$ cat config.mk
export PLATFORM = ihp-sg13g2
export DESIGN_NAME = ap_mem_reader
export DESIGN_NICKNAME = d
export VERILOG_FILES = /design/src/rtl/ap_mem_reader.sv
export SDC_FILE = /design/constraint.sdc
export NUM_CORES = 1
export LEC_CHECK = 0
export ABC_AREA = 1
export BUFFER_PORTS_ARGS = -buffer_cell sg13g2_buf_2
export CAP_MARGIN = 20
export CORE_ASPECT_RATIO = 0.7
export CORE_MARGIN = 25
export CORE_UTILIZATION = 40
export CTS_BUF_LIST = sg13g2_buf_8
export DETAILED_ROUTE_END_ITERATION = 8
export PLACE_DENSITY_LB_ADDON = 0.12
export SLEW_MARGIN = 5
export SYNTH_ARGS = -nofsm -noshare
export SYNTH_HDL_FRONTEND = slang
export SYNTH_SLANG_ARGS = --single-unit
export TNS_END_PERCENT = 100
$ cat constraint.sdc
create_clock -name clk -period 1 [get_ports clk]
set_input_delay 0 -clock clk [delete_from_list [all_inputs] [get_ports clk]]
set_output_delay 0 -clock clk [all_outputs]
set_load 0.02 [all_outputs]
$ cat src/rtl/ap_mem_reader.sv
// Read-side sequencer for the vector-row memory: walks read_address over a
// requested row range and streams each row downstream with valid/ready.
module ap_mem_reader #(
  parameter int element_width = 32,
  parameter int no_of_units   = 8,
  parameter int memory_height = 1000,
  parameter int address_width = $clog2(memory_height) + 1
) (
  input  logic                                 clk,
  input  logic                                 rst_n,
  input  logic                                 start,
  input  logic [address_width-1:0]             base_address,
  input  logic [address_width-1:0]             length,
  output logic [address_width-1:0]             read_address,
  input  logic [element_width*no_of_units-1:0] memory_output,
  output logic [element_width*no_of_units-1:0] out_data,
  output logic                                 out_valid,
  input  logic                                 out_ready,
  output logic                                 out_last,
  output logic                                 busy,
  output logic                                 done
);

  // state   | meaning
  // S_IDLE  | waiting for start
  // S_RUN   | fetching rows, one per accepted output slot
  // S_DRAIN | final row fetched, waiting for the consumer to take it
  // S_DONE  | burst finished, pulse done next cycle and return to idle

  localparam int AW = address_width;
  localparam int RW = element_width * no_of_units;

  typedef enum logic [1:0] {S_IDLE, S_RUN, S_DRAIN, S_DONE} state_t;

  state_t          r_state;
  state_t          w_next;
  logic [AW-1:0]   r_read_address;
  logic [AW-1:0]   r_remaining;
  logic [RW-1:0]   r_out_data;
  logic            r_out_valid;
  logic            r_out_last;
  logic            r_busy;
  logic            r_done;
  logic            w_fetch;
  logic            w_final;
  logic            w_consume;
  logic [AW-1:0]   w_next_address;

  // A row may be fetched whenever the output slot is empty or being emptied
  assign w_fetch        = !r_out_valid || out_ready;
  assign w_final        = (r_remaining == AW'(1));
  assign w_consume      = r_out_valid && out_ready;
  assign w_next_address = (r_read_address == AW'(memory_height)) ? '0
                                                                 : r_read_address + AW'(1);

  always_ff @(posedge clk or negedge rst_n) begin
    if (!rst_n) r_state <= S_IDLE;
    else        r_state <= w_next;
  end

  always_comb begin
    w_next = r_state;
    case (r_state)
      S_IDLE:  if (start) w_next = (length == '0) ? S_DONE : S_RUN;
      S_RUN:   if (w_fetch && w_final) w_next = S_DRAIN;
      S_DRAIN: if (w_consume) w_next = S_DONE;
      S_DONE:  w_next = S_IDLE;
      default: w_next = S_IDLE;
    endcase
  end

  always_ff @(posedge clk or negedge rst_n) begin
    if (!rst_n) begin
      r_read_address <= '0;
      r_remaining    <= '0;
      r_out_data     <= '0;
      r_out_valid    <= 1'b0;
      r_out_last     <= 1'b0;
      r_busy         <= 1'b0;
      r_done         <= 1'b0;
    end else begin
      r_done <= 1'b0;
      case (r_state)
        S_IDLE: begin
          if (start && (length != '0)) begin
            r_read_address <= base_address;
            r_remaining    <= length;
            r_busy         <= 1'b1;
          end
        end
        S_RUN: begin
          // consume and refill on the same edge, so no bubble between rows
          if (w_fetch) begin
            r_out_data     <= memory_output;
            r_out_valid    <= 1'b1;
            r_out_last     <= w_final;
            r_remaining    <= r_remaining - AW'(1);
            r_read_address <= w_next_address;
          end
        end
        S_DRAIN: begin
          if (w_consume) begin
            r_out_valid <= 1'b0;
            r_out_last  <= 1'b0;
          end
        end
        S_DONE: begin
          r_done <= 1'b1;
          r_busy <= 1'b0;
        end
        default: ;
      endcase
    end
  end

  assign read_address = r_read_address;
  assign out_data     = r_out_data;
  assign out_valid    = r_out_valid;
  assign out_last     = r_out_last;
  assign busy         = r_busy;
  assign done         = r_done;

endmodule

==> impl_metrics.csv, run 1 <==
group,metric,value,unit
grt,grt-ovfl-total,0,
placed_design,io_buffer_count,552,
worst_setup_path,worstPathRequired,1.18,ns
grt,top_usage_layer,"Metal2",
sta,min_period,1.10,ns
logic_synthesis,seq_area_frac_synth,0.668,
sta,skew,0.0128,ns
logic_synthesis,synth_cell_type_count,29,
floorplan,core,51400,µm²
grt,grt_use_metal4,0.00115,
route,drc,0,
grt,use_metal3,0.162,
finish,design_area,35300,µm²
route,first_pass_iters,4,
sta,setup_ws,-0.102,ns
pwr,power_density,1610,nW/µm²
worst_setup_path,cp-start-kind,"register",
worst_hold_path,hold_class,"in -> reg",
pwr,p_sw_frac,0.272,
grt,grt_pass1_vias,10786,
floorplan,rows,50,
logic_synthesis,syn_area_per_cell,26.4,µm²
grt,grt_max_degree,9,
clocking,clock_path_buffers,3,
placed_design,pre_cts_ws,-0.127,ns
placed_design,dp.cells,1477,
pwr,peakVddDrop,23.7,mV
worst_setup_path,cp_max_fo,8,
clocking,cts.reportedPaths.clkPinSlew,0.03,ns
outcome,status,"finished with violations",
grt,antenna_found_initial,0,
sta,tightestPinTransition,0.184,ns
pwr,p_leak,1.42,µW
pwr,p_int,41200,µW
worst_setup_path,cp.arrival,1.28,ns
finish,layout.nets,2103,
pwr,p_seq_frac,0.448,
sta,drv_fanout,0,
finish,area_growth,69.2,%
finish,num_antenna_cells,0,
floorplan,n_tap_cell,0,
logic_synthesis,yosys_register_bits,284,
finish,final_cells,1824,
worst_setup_path,crit_path_end_kind,"register",
placed_design,place_area,27400,µm²
sta,finalHoldViolations,0,
clocking,tritoncts,"done",
worst_setup_path,path_class,"reg -> reg",
outcome,violations,"negative setup slack",
sta,rsz0062_at_grt,"yes",
pwr,clkPwrFrac,0.115,
route,totalWireLength,64.3,mm
sta,max_freq,908,MHz
finish,drive_gt1_frac,0.421,
logic_synthesis,syn_inst,789,
floorplan,die_y,241,µm
logic_synthesis,ys_warn_count,1,
route,vias_per_cell,5.39,
floorplan,initial_core_util,0.405,
clocking,clock_tree.htree_level_count,3,
pwr,comb_power_share,0.437,
grt,grt_pass1_wl,89.8,mm
finish,utilization,0.686,
logic_synthesis,syn_area,20800,µm²
clocking,clock_latency,0.30,ns
clocking,clock_sinks,284,
placed_design,gp_congestion,0.639,
flow_run,drv_cap,0,
route,drt-initial-drc-count,533,
sta,setup_viol,153,
floorplan,die_x,323,µm
pwr,total_power,56700,µW
route,antenna_left,0,
sta,fin_crit_sh,1.10,
clocking,ctsRootBufferMaster,"buf_8",
sta,maxSlewHeadroom,0.926,
sta,slew_viol_final,0,
route,num_vias,9833,
floorplan,dieArea,77800,µm²
placed_design,dp_hpwl,48.1,mm
pwr,switchingPower,15400,µW
grt,grt.total_usage,0.103,
floorplan,num_io_pins,553,
route,wl_per_cell,35.3,µm
logic_synthesis,syn-num-nets,1071,
clocking,cts_buffers,45,
grt,use_metal2,0.260,
metal layers:
layer	wire length, µm	share of wire	up-vias
Metal1	-	-	5034
Metal2	36100	0.56	4697
Metal3	27400	0.43	102
Metal4	808	0.013	0
Metal5	0	0	-
area by class of cell:
| cell class | count | area [µm²] |
|---|---|---|
| flip-flops and latches | 284 | 13900 |
| clock buffers | 49 | 1160 |
| repair buffers | 1023 | 13700 |
| clock inverters | 1 | 10.9 |
| inverters | 35 | 207 |
| multi-input cells | 432 | 6310 |
| fillers | 2149 | 16200 |
worst paths after layout:
kind	cells past startpoint	end	from	slack, ns
max	9	r_remaining[1]	r_state[1]	-0.10
min	5	r_state[1]	out_ready	0.09
max reg2reg	9	r_remaining[1]	r_state[1]	-0.10
min reg2reg	2	out_last	out_last	0.29
max in group asynchronous	5	out_data[176]	rst_n	0.18
min in group asynchronous	2	out_data[118]	rst_n	0.32
cell families (layout without fill, tap and decap cells):
| logic type | Yosys count | count (layout) | synth area share |
|---|---|---|---|
| AOI/OAI and AO/OA | 48 | 48 | 0.0214 |
| DFF | 284 | 284 | 0.668 |
| muxes | 258 | 258 | 0.225 |
| xor gates and xnor gates | 3 | 3 | 0.00209 |
| buffers and inverters | 73 | 1108 | 0.0352 |
| and+or+nand+nor | 123 | 123 | 0.0492 |
cell usage in the layout (no fill, tap or decap), types with 2 or more instances in the layout:
master and instances:
a21oi_1 17, a21oi_2 10, a22oi_1 3, buf_1 70, buf_16 58, buf_2 586, buf_4 7, buf_8 73
dfrbpq_1 279, dfrbpq_2 5, dlygate4sd3_1 278, inv_1 32, inv_4 4, mux2_1 258, nand2_1 42, nand2_2 10
nand2b_1 8, nand3_1 13, nand3b_1 3, nand4_1 4, nor2_1 22, nor2_2 9, nor2b_1 3, nor2b_2 2
nor3_2 3, o21ai_1 18, xnor2_1 3
state kept, by name, summed over array words and instances, names as in the netlist:
name,count
out_data,256
r_remaining,11
read_address,11
r_state,2
busy,1
done,1
out_last,1
out_valid,1
power by group through the flow:
stage	logic [µW]	registers [µW]	clock network (µW)
2_1_floorplan	8000	28200	0
3_3_place_gp	19500	25400	0
3_5_place_dp	19600	25400	0
4_1_cts	21800	25300	6560
5_1_grt	26000	25900	6980
6_report	24700	25400	6500
cell usage after synthesis:
master    number  share of area
a22oi_1        3         0.0016
nor3_1         3         0.0013
nor3_2         1        0.00078
and3_1         1        0.00061
o21ai_1       18         0.0078
nor2b_2        1        0.00061
buf_1          1        0.00035
nand2_1       48          0.017
a21oi_1       26          0.011
nand2_2        4         0.0021
inv_4          1        0.00052
nand2b_1       8         0.0035
inv_2          2        0.00070
nor2_2         2         0.0010
xnor2_1        3         0.0021
nand3b_1       3         0.0018
nand3_1       13         0.0057
inv_1         32         0.0084
buf_4         27          0.019
nor2b_1        4         0.0017
nand2b_2       1        0.00070
a21oi_2        1        0.00070
nor2_1        29          0.010
nand4_1        4         0.0021
buf_8          3         0.0034
dfrbpq_1     284           0.67
and2_1         1        0.00044
mux2_1       258           0.22
buf_2          7         0.0030
stage by stage:
step | TNS [ns] | hold slack [ns]
floorplan | -0.190 | 0.0970
global placement | -6.97 | 0.191
detailed placement | -5.58 | 0.193
CTS | -1.18 | 0.0329
global route | -18.90 | 0.0715
finish | -2.84 | 0.0882
critical path, stage by stage, from the launching register on:
cell and delay (ns):
dfrbpq_2 0.20, inv_4 0.03, nand2_2 0.06, buf_2 0.09, nand2b_2 0.06, nor3_2 0.10
nand2_2 0.08, nand2_2 0.10, buf_8 0.11, mux2_1 0.16
repair_timing:
item | in CTS | in global routing
hold endpoints to repair | 281 | 0
hold buffers | 278 | 0
setup buffers | 8 | 13
gates resized for setup | 69 | 88
pin swaps | 10 | 4
setup endpoints to repair | 204 | 257
Note: power is estimated with default switching activity, not from simulation.
==> run 2, diff against run 1 <==
Clock period 1 ns to 1.4 ns, I/O delays scaled along.
==> impl_metrics.csv, run 2 (synthesis gave the netlist of run 1 again) <==
group,metric,value,unit
outcome,status,"finished clean",
sta,fin_crit_sh,0.917,
floorplan,num_io_pins,553,
pwr,p_leak,1.53,µW
pwr,switchingPower,10100,µW
pwr,p_int,26000,µW
sta,setup_viol,0,
pwr,peakVddDrop,23.4,mV
floorplan,core,51400,µm²
clocking,cts.reportedPaths.clkPinSlew,0.03,ns
floorplan,die_x,323,µm
sta,skew,0.0117,ns
floorplan,dieArea,77800,µm²
route,first_pass_iters,4,
worst_setup_path,crit_slowest_cell,"dfrbpq_1",
pwr,p_sw_frac,0.280,
route,num_vias,9623,
finish,largest_reg_flops,256,
finish,utilization,0.625,
worst_setup_path,path_class,"reg -> reg",
placed_design,io_buffer_count,552,
finish,final-seq-area,13900,µm²
sta,tightestPinTransition,0.245,ns
route,wl_per_cell,35.5,µm
worst_setup_path,path_cells,"inv_2 -> nand2_2 -> inv_4 -> nand2_1 -> buf_8 -> buf_4 -> buf_1 -> mux2_1",
pwr,power_density,1120,nW/µm²
pwr,comb_power_share,0.370,
finish,final_common_cell,"buf_2",
pwr,clkPwrFrac,0.127,
clocking,cts_setup_buffers,0,
floorplan,initial_core_util,0.405,
route,drt-initial-drc-count,640,
sta,fin_setup_tns,0,ns
grt,grt_pass1_vias,10743,
grt,grt.total_usage,0.101,
clocking,clock_tree.htree_level_count,3,
grt,grt_max_degree,9,
grt,antenna_found_initial,0,
sta,max_freq,779,MHz
worst_setup_path,worstPathRequired,1.57,ns
finish,layout.nets,2032,
floorplan,die_y,241,µm
pwr,p_seq_frac,0.502,
sta,drv_fanout,0,
clocking,clock_sinks,284,
worst_setup_path,crit_path_end_kind,"register",
sta,maxSlewHeadroom,0.902,
route,vias_per_cell,5.49,
flow_run,drv_cap,0,
finish,fillCellCount,2363,
route,totalWireLength,62.3,mm
finish,drive_gt1_frac,0.373,
worst_setup_path,cp_max_fo,8,
grt,grt-ovfl-total,0,
worst_setup_path,cp-start-kind,"register",
placed_design,dp_hpwl,47.9,mm
floorplan,rows,50,
clocking,clock_latency,0.29,ns
clocking,ctsRootBufferMaster,"buf_8",
route,drc,0,
sta,rsz0062_at_grt,"no",
sta,min_period,1.28,ns
sta,holdWs,0.0348,ns
finish,multi_input_area,6200,µm²
route,antenna_left,0,
sta,slew_viol_final,0,
grt,grt_pass1_wl,88.1,mm
worst_setup_path,cp.arrival,1.45,ns
finish,num_antenna_cells,0,
finish,area_growth,54.3,%
placed_design,gp_congestion,0.638,
worst_hold_path,hold_class,"in -> reg",
floorplan,n_tap_cell,0,
clocking,tritoncts,"done",
clocking,clock_path_buffers,3,
sta,finalHoldViolations,0,
worst_setup_path,slowest_delay,0.21,ns
finish,final_cell_mix,"buf_2, dfrbpq_1, dlygate4sd3_1",
clocking,cts_buffers,45,
[run 2: cell types whose count changed in the layout (fill, tap and decap cells not counted), moves of 9 or more]
cell and change:
a21oi_1 +9, a21oi_2 -9, buf_1 +14, buf_16 -58, buf_2 -12, buf_8 -14
[run 2: through the flow]
stage          setup WS, ns  instances  area, µm²  power, µW
4_1_cts              0.0994       1753      32100      36200
5_1_grt              0.0140       1753      32200      37600
3_5_place_dp          0.109       1426      26500      31000
2_1_floorplan         0.357        789      20800      25800
6_report              0.116       1753      32200      36100
3_3_place_gp          0.171       1426      26500      31000
[run 2: path summary, 6_finish.rpt]
check | from | endpoint | slack, ns | cells past startpoint
hold reg to reg | out_last | out_last | 0.29 | 2
setup / recovery | r_state[1] | out_data[102] | 0.12 | 8
setup reg to reg | r_state[1] | out_data[102] | 0.12 | 8
max in group asynchronous | rst_n | out_data[40] | 0.88 | 3
min in group asynchronous | rst_n | out_data[123] | 0.12 | 2
hold / removal | length[3] | r_remaining[3] | 0.03 | 4
[run 2: what timing repair did]
| item | CTS | global route |
|---|---|---|
| endpoints found under the setup margin | 0 | 2 |
| gates resized for setup | 0 | 2 |
| hold buffers | 277 | 0 |
| endpoints found under the hold margin | 277 | 0 |
[run 2: area by class of cell]
class,count,area share
multi-input cells,432,0.193
repair buffers,952,0.332
inverters,35,0.00621
clock buffers,49,0.0359
flip-flops and latches,284,0.433
clock inverters,1,0.000339
[run 2: per-layer routing]
layer | share of wire | GRT usage | wire, µm
Metal2 | 0.54 | 0.249 | 33400
Metal3 | 0.45 | 0.163 | 27800
Metal4 | 0.018 | 0.00110 | 1100
Metal5 | 0 | 0 | 0
[run 2: worst max-delay path, delay by kind of cell (launching register included)]
kind | cells | cell delay [ns]
buffers and inverters | 5 | 0.55
flip-flops | 1 | 0.21
multiplexers | 1 | 0.21
AND/OR/NAND/NOR | 2 | 0.18
[run 2: power by group through the flow]
| stage | combinational [µW] | clock (µW) | sequential, µW |
|---|---|---|---|
| 6_report | 13400 | 4600 | 18100 |
| 3_5_place_dp | 12900 | 0 | 18200 |
| 4_1_cts | 13400 | 4690 | 18100 |
| 3_3_place_gp | 12800 | 0 | 18200 |
| 5_1_grt | 14200 | 4950 | 18500 |
| 2_1_floorplan | 5710 | 0 | 20100 |
==> run 3, diff against run 2 <==
Settings changed: RECOVER_POWER from default to 100.
==> impl_metrics.csv, run 3 (synthesis gave the netlist of run 1 again) <==
group,metric,value,unit
outcome,status,"finished clean",
floorplan,rows,50,
worst_setup_path,critPathTopFamily,"buffers and inverters",
grt,grt.total_usage,0.101,
floorplan,dieArea,77800,µm²
route,num_vias,9653,
finish,final_common_cell,"buf_1",
grt,grt_pass1_wl,88.1,mm
sta,fin_crit_sh,0.929,
sta,slew_viol_final,0,
clocking,clock_sinks,284,
floorplan,core,51400,µm²
pwr,p_leak,1.53,µW
placed_design,io_buffer_count,552,
finish,utilization,0.613,
route,first_pass_iters,4,
route,antenna_left,0,
placed_design,place_area,26500,µm²
finish,final_cells,1753,
sta,rsz0062_at_grt,"no",
clocking,tritoncts,"done",
route,drc,0,
grt,grt_pass1_vias,10743,
sta,finalHoldViolations,0,
worst_setup_path,cp-start-kind,"register",
worst_setup_path,path_class,"reg -> reg",
flow_run,drv_cap,0,
floorplan,die_x,323,µm
clocking,cts_setup_buffers,0,
sta,max_freq,769,MHz
sta,min_period,1.30,ns
floorplan,initial_core_util,0.405,
worst_setup_path,crit_slowest_cell,"dfrbpq_1",
grt,antenna_found_initial,0,
placed_design,dp_hpwl,47.9,mm
floorplan,n_tap_cell,0,
finish,drive_gt1_frac,0.208,
finish,num_antenna_cells,0,
floorplan,die_y,241,µm
route,vias_per_cell,5.51,
worst_setup_path,worstPathRequired,1.56,ns
worst_setup_path,crit_path_end_kind,"register",
sta,drv_fanout,0,
sta,setup_viol,0,
worst_hold_path,hold_class,"in -> reg",
finish,area_growth,51.3,%
floorplan,num_io_pins,553,
grt,grt-ovfl-total,0,
clocking,clock_tree.htree_level_count,3,
placed_design,gp_congestion,0.638,
finish,largest_reg_flops,256,
sta,tightestPinTransition,0.250,ns
worst_setup_path,cp.arrival,1.46,ns
worst_setup_path,path_cells,"inv_2 -> nand2_2 -> inv_4 -> nand2_1 -> buf_8 -> buf_4 -> buf_1 -> mux2_1",
route,wl_per_cell,35.4,µm
finish,layout.nets,2032,
worst_setup_path,slowest_delay,0.20,ns
placed_design,dp.cells,1426,
sta,fin_setup_tns,0,ns
finish,final_cell_mix,"buf_1, buf_2, dfrbpq_1",
clocking,ctsRootBufferMaster,"buf_8",
route,totalWireLength,62.1,mm
grt,grt_max_degree,9,
finish,design_area,31500,µm²
clocking,clock_path_buffers,3,
worst_setup_path,cp_max_fo,8,
clocking,clock_latency,0.29,ns
sta,skew,0.0132,ns
pwr,peakVddDrop,23.4,mV
worst_setup_path,path_buf_inv,5,
clocking,cts_buffers,45,
route,drt-initial-drc-count,657,
pwr,power_density,1120,nW/µm²
clocking,cts.reportedPaths.clkPinSlew,0.03,ns
sta,holdWs,0.0356,ns
sta,maxSlewHeadroom,0.900,
[run 3: cell types whose count changed in the layout (fill, tap and decap cells not counted)]
cell   previous run  this run
buf_1            84       373
buf_4             7         4
buf_2           574       294
buf_8            59        53
[run 3: path summary, 6_finish.rpt]
kind                            startpoint              to  slack, ns  cells past startpoint
worst min-delay path             length[3]  r_remaining[3]       0.04                      4
worst min register to register    out_last        out_last       0.29                      2
worst max register to register  r_state[1]   out_data[227]        0.1                      8
worst max-delay path            r_state[1]   out_data[227]        0.1                      8
max in group asynchronous            rst_n   out_data[187]       0.53                      4
min in group asynchronous            rst_n   out_data[123]       0.19                      2
[run 3: routing by layer]
metal	GRT usage	share of wire	vias up	routed length, µm
Metal1	-	-	4881	-
Metal2	0.249	0.54	4662	33300
Metal3	0.163	0.45	110	27800
Metal4	0.00110	0.015	0	945
Metal5	0	0	-	0
[run 3: where the power goes]
| part | total (µW) | internal [µW] | switching (µW) |
|---|---|---|---|
| clock network | 4600 | 2580 | 2020 |
| registers | 18100 | 16700 | 1390 |
| logic | 12500 | 5870 | 6660 |
[run 3: cell type report]
cell class | count | area, µm²
clock buffer | 49 | 1160
fill | 2542 | 19900
clock inverter | 1 | 10.9
multi-input combinational | 432 | 6200
inverter | 35 | 200
timing repair buffer | 952 | 10100
sequential | 284 | 13900
[run 3: repair_timing]
item | CTS | global route
resized for setup | 0 | 2
setup endpoints to repair | 0 | 2
hold buffers | 277 | 0
hold endpoints to repair | 277 | 0
[run 3: metrics by stage]
stage	total power (µW)	worst slack [ns]
finish	35200	0.0997
CTS	36200	0.0994
floorplan	25800	0.357
global placement	31000	0.171
detailed placement	31000	0.109
global route	36700	0.00779
[run 3: worst min-delay path, delay by kind of cell]
family                 cells  cell delay, ns
buffers and inverters      2            0.10
muxes                      1            0.11
AOI/OAI and AO/OA          1            0.07
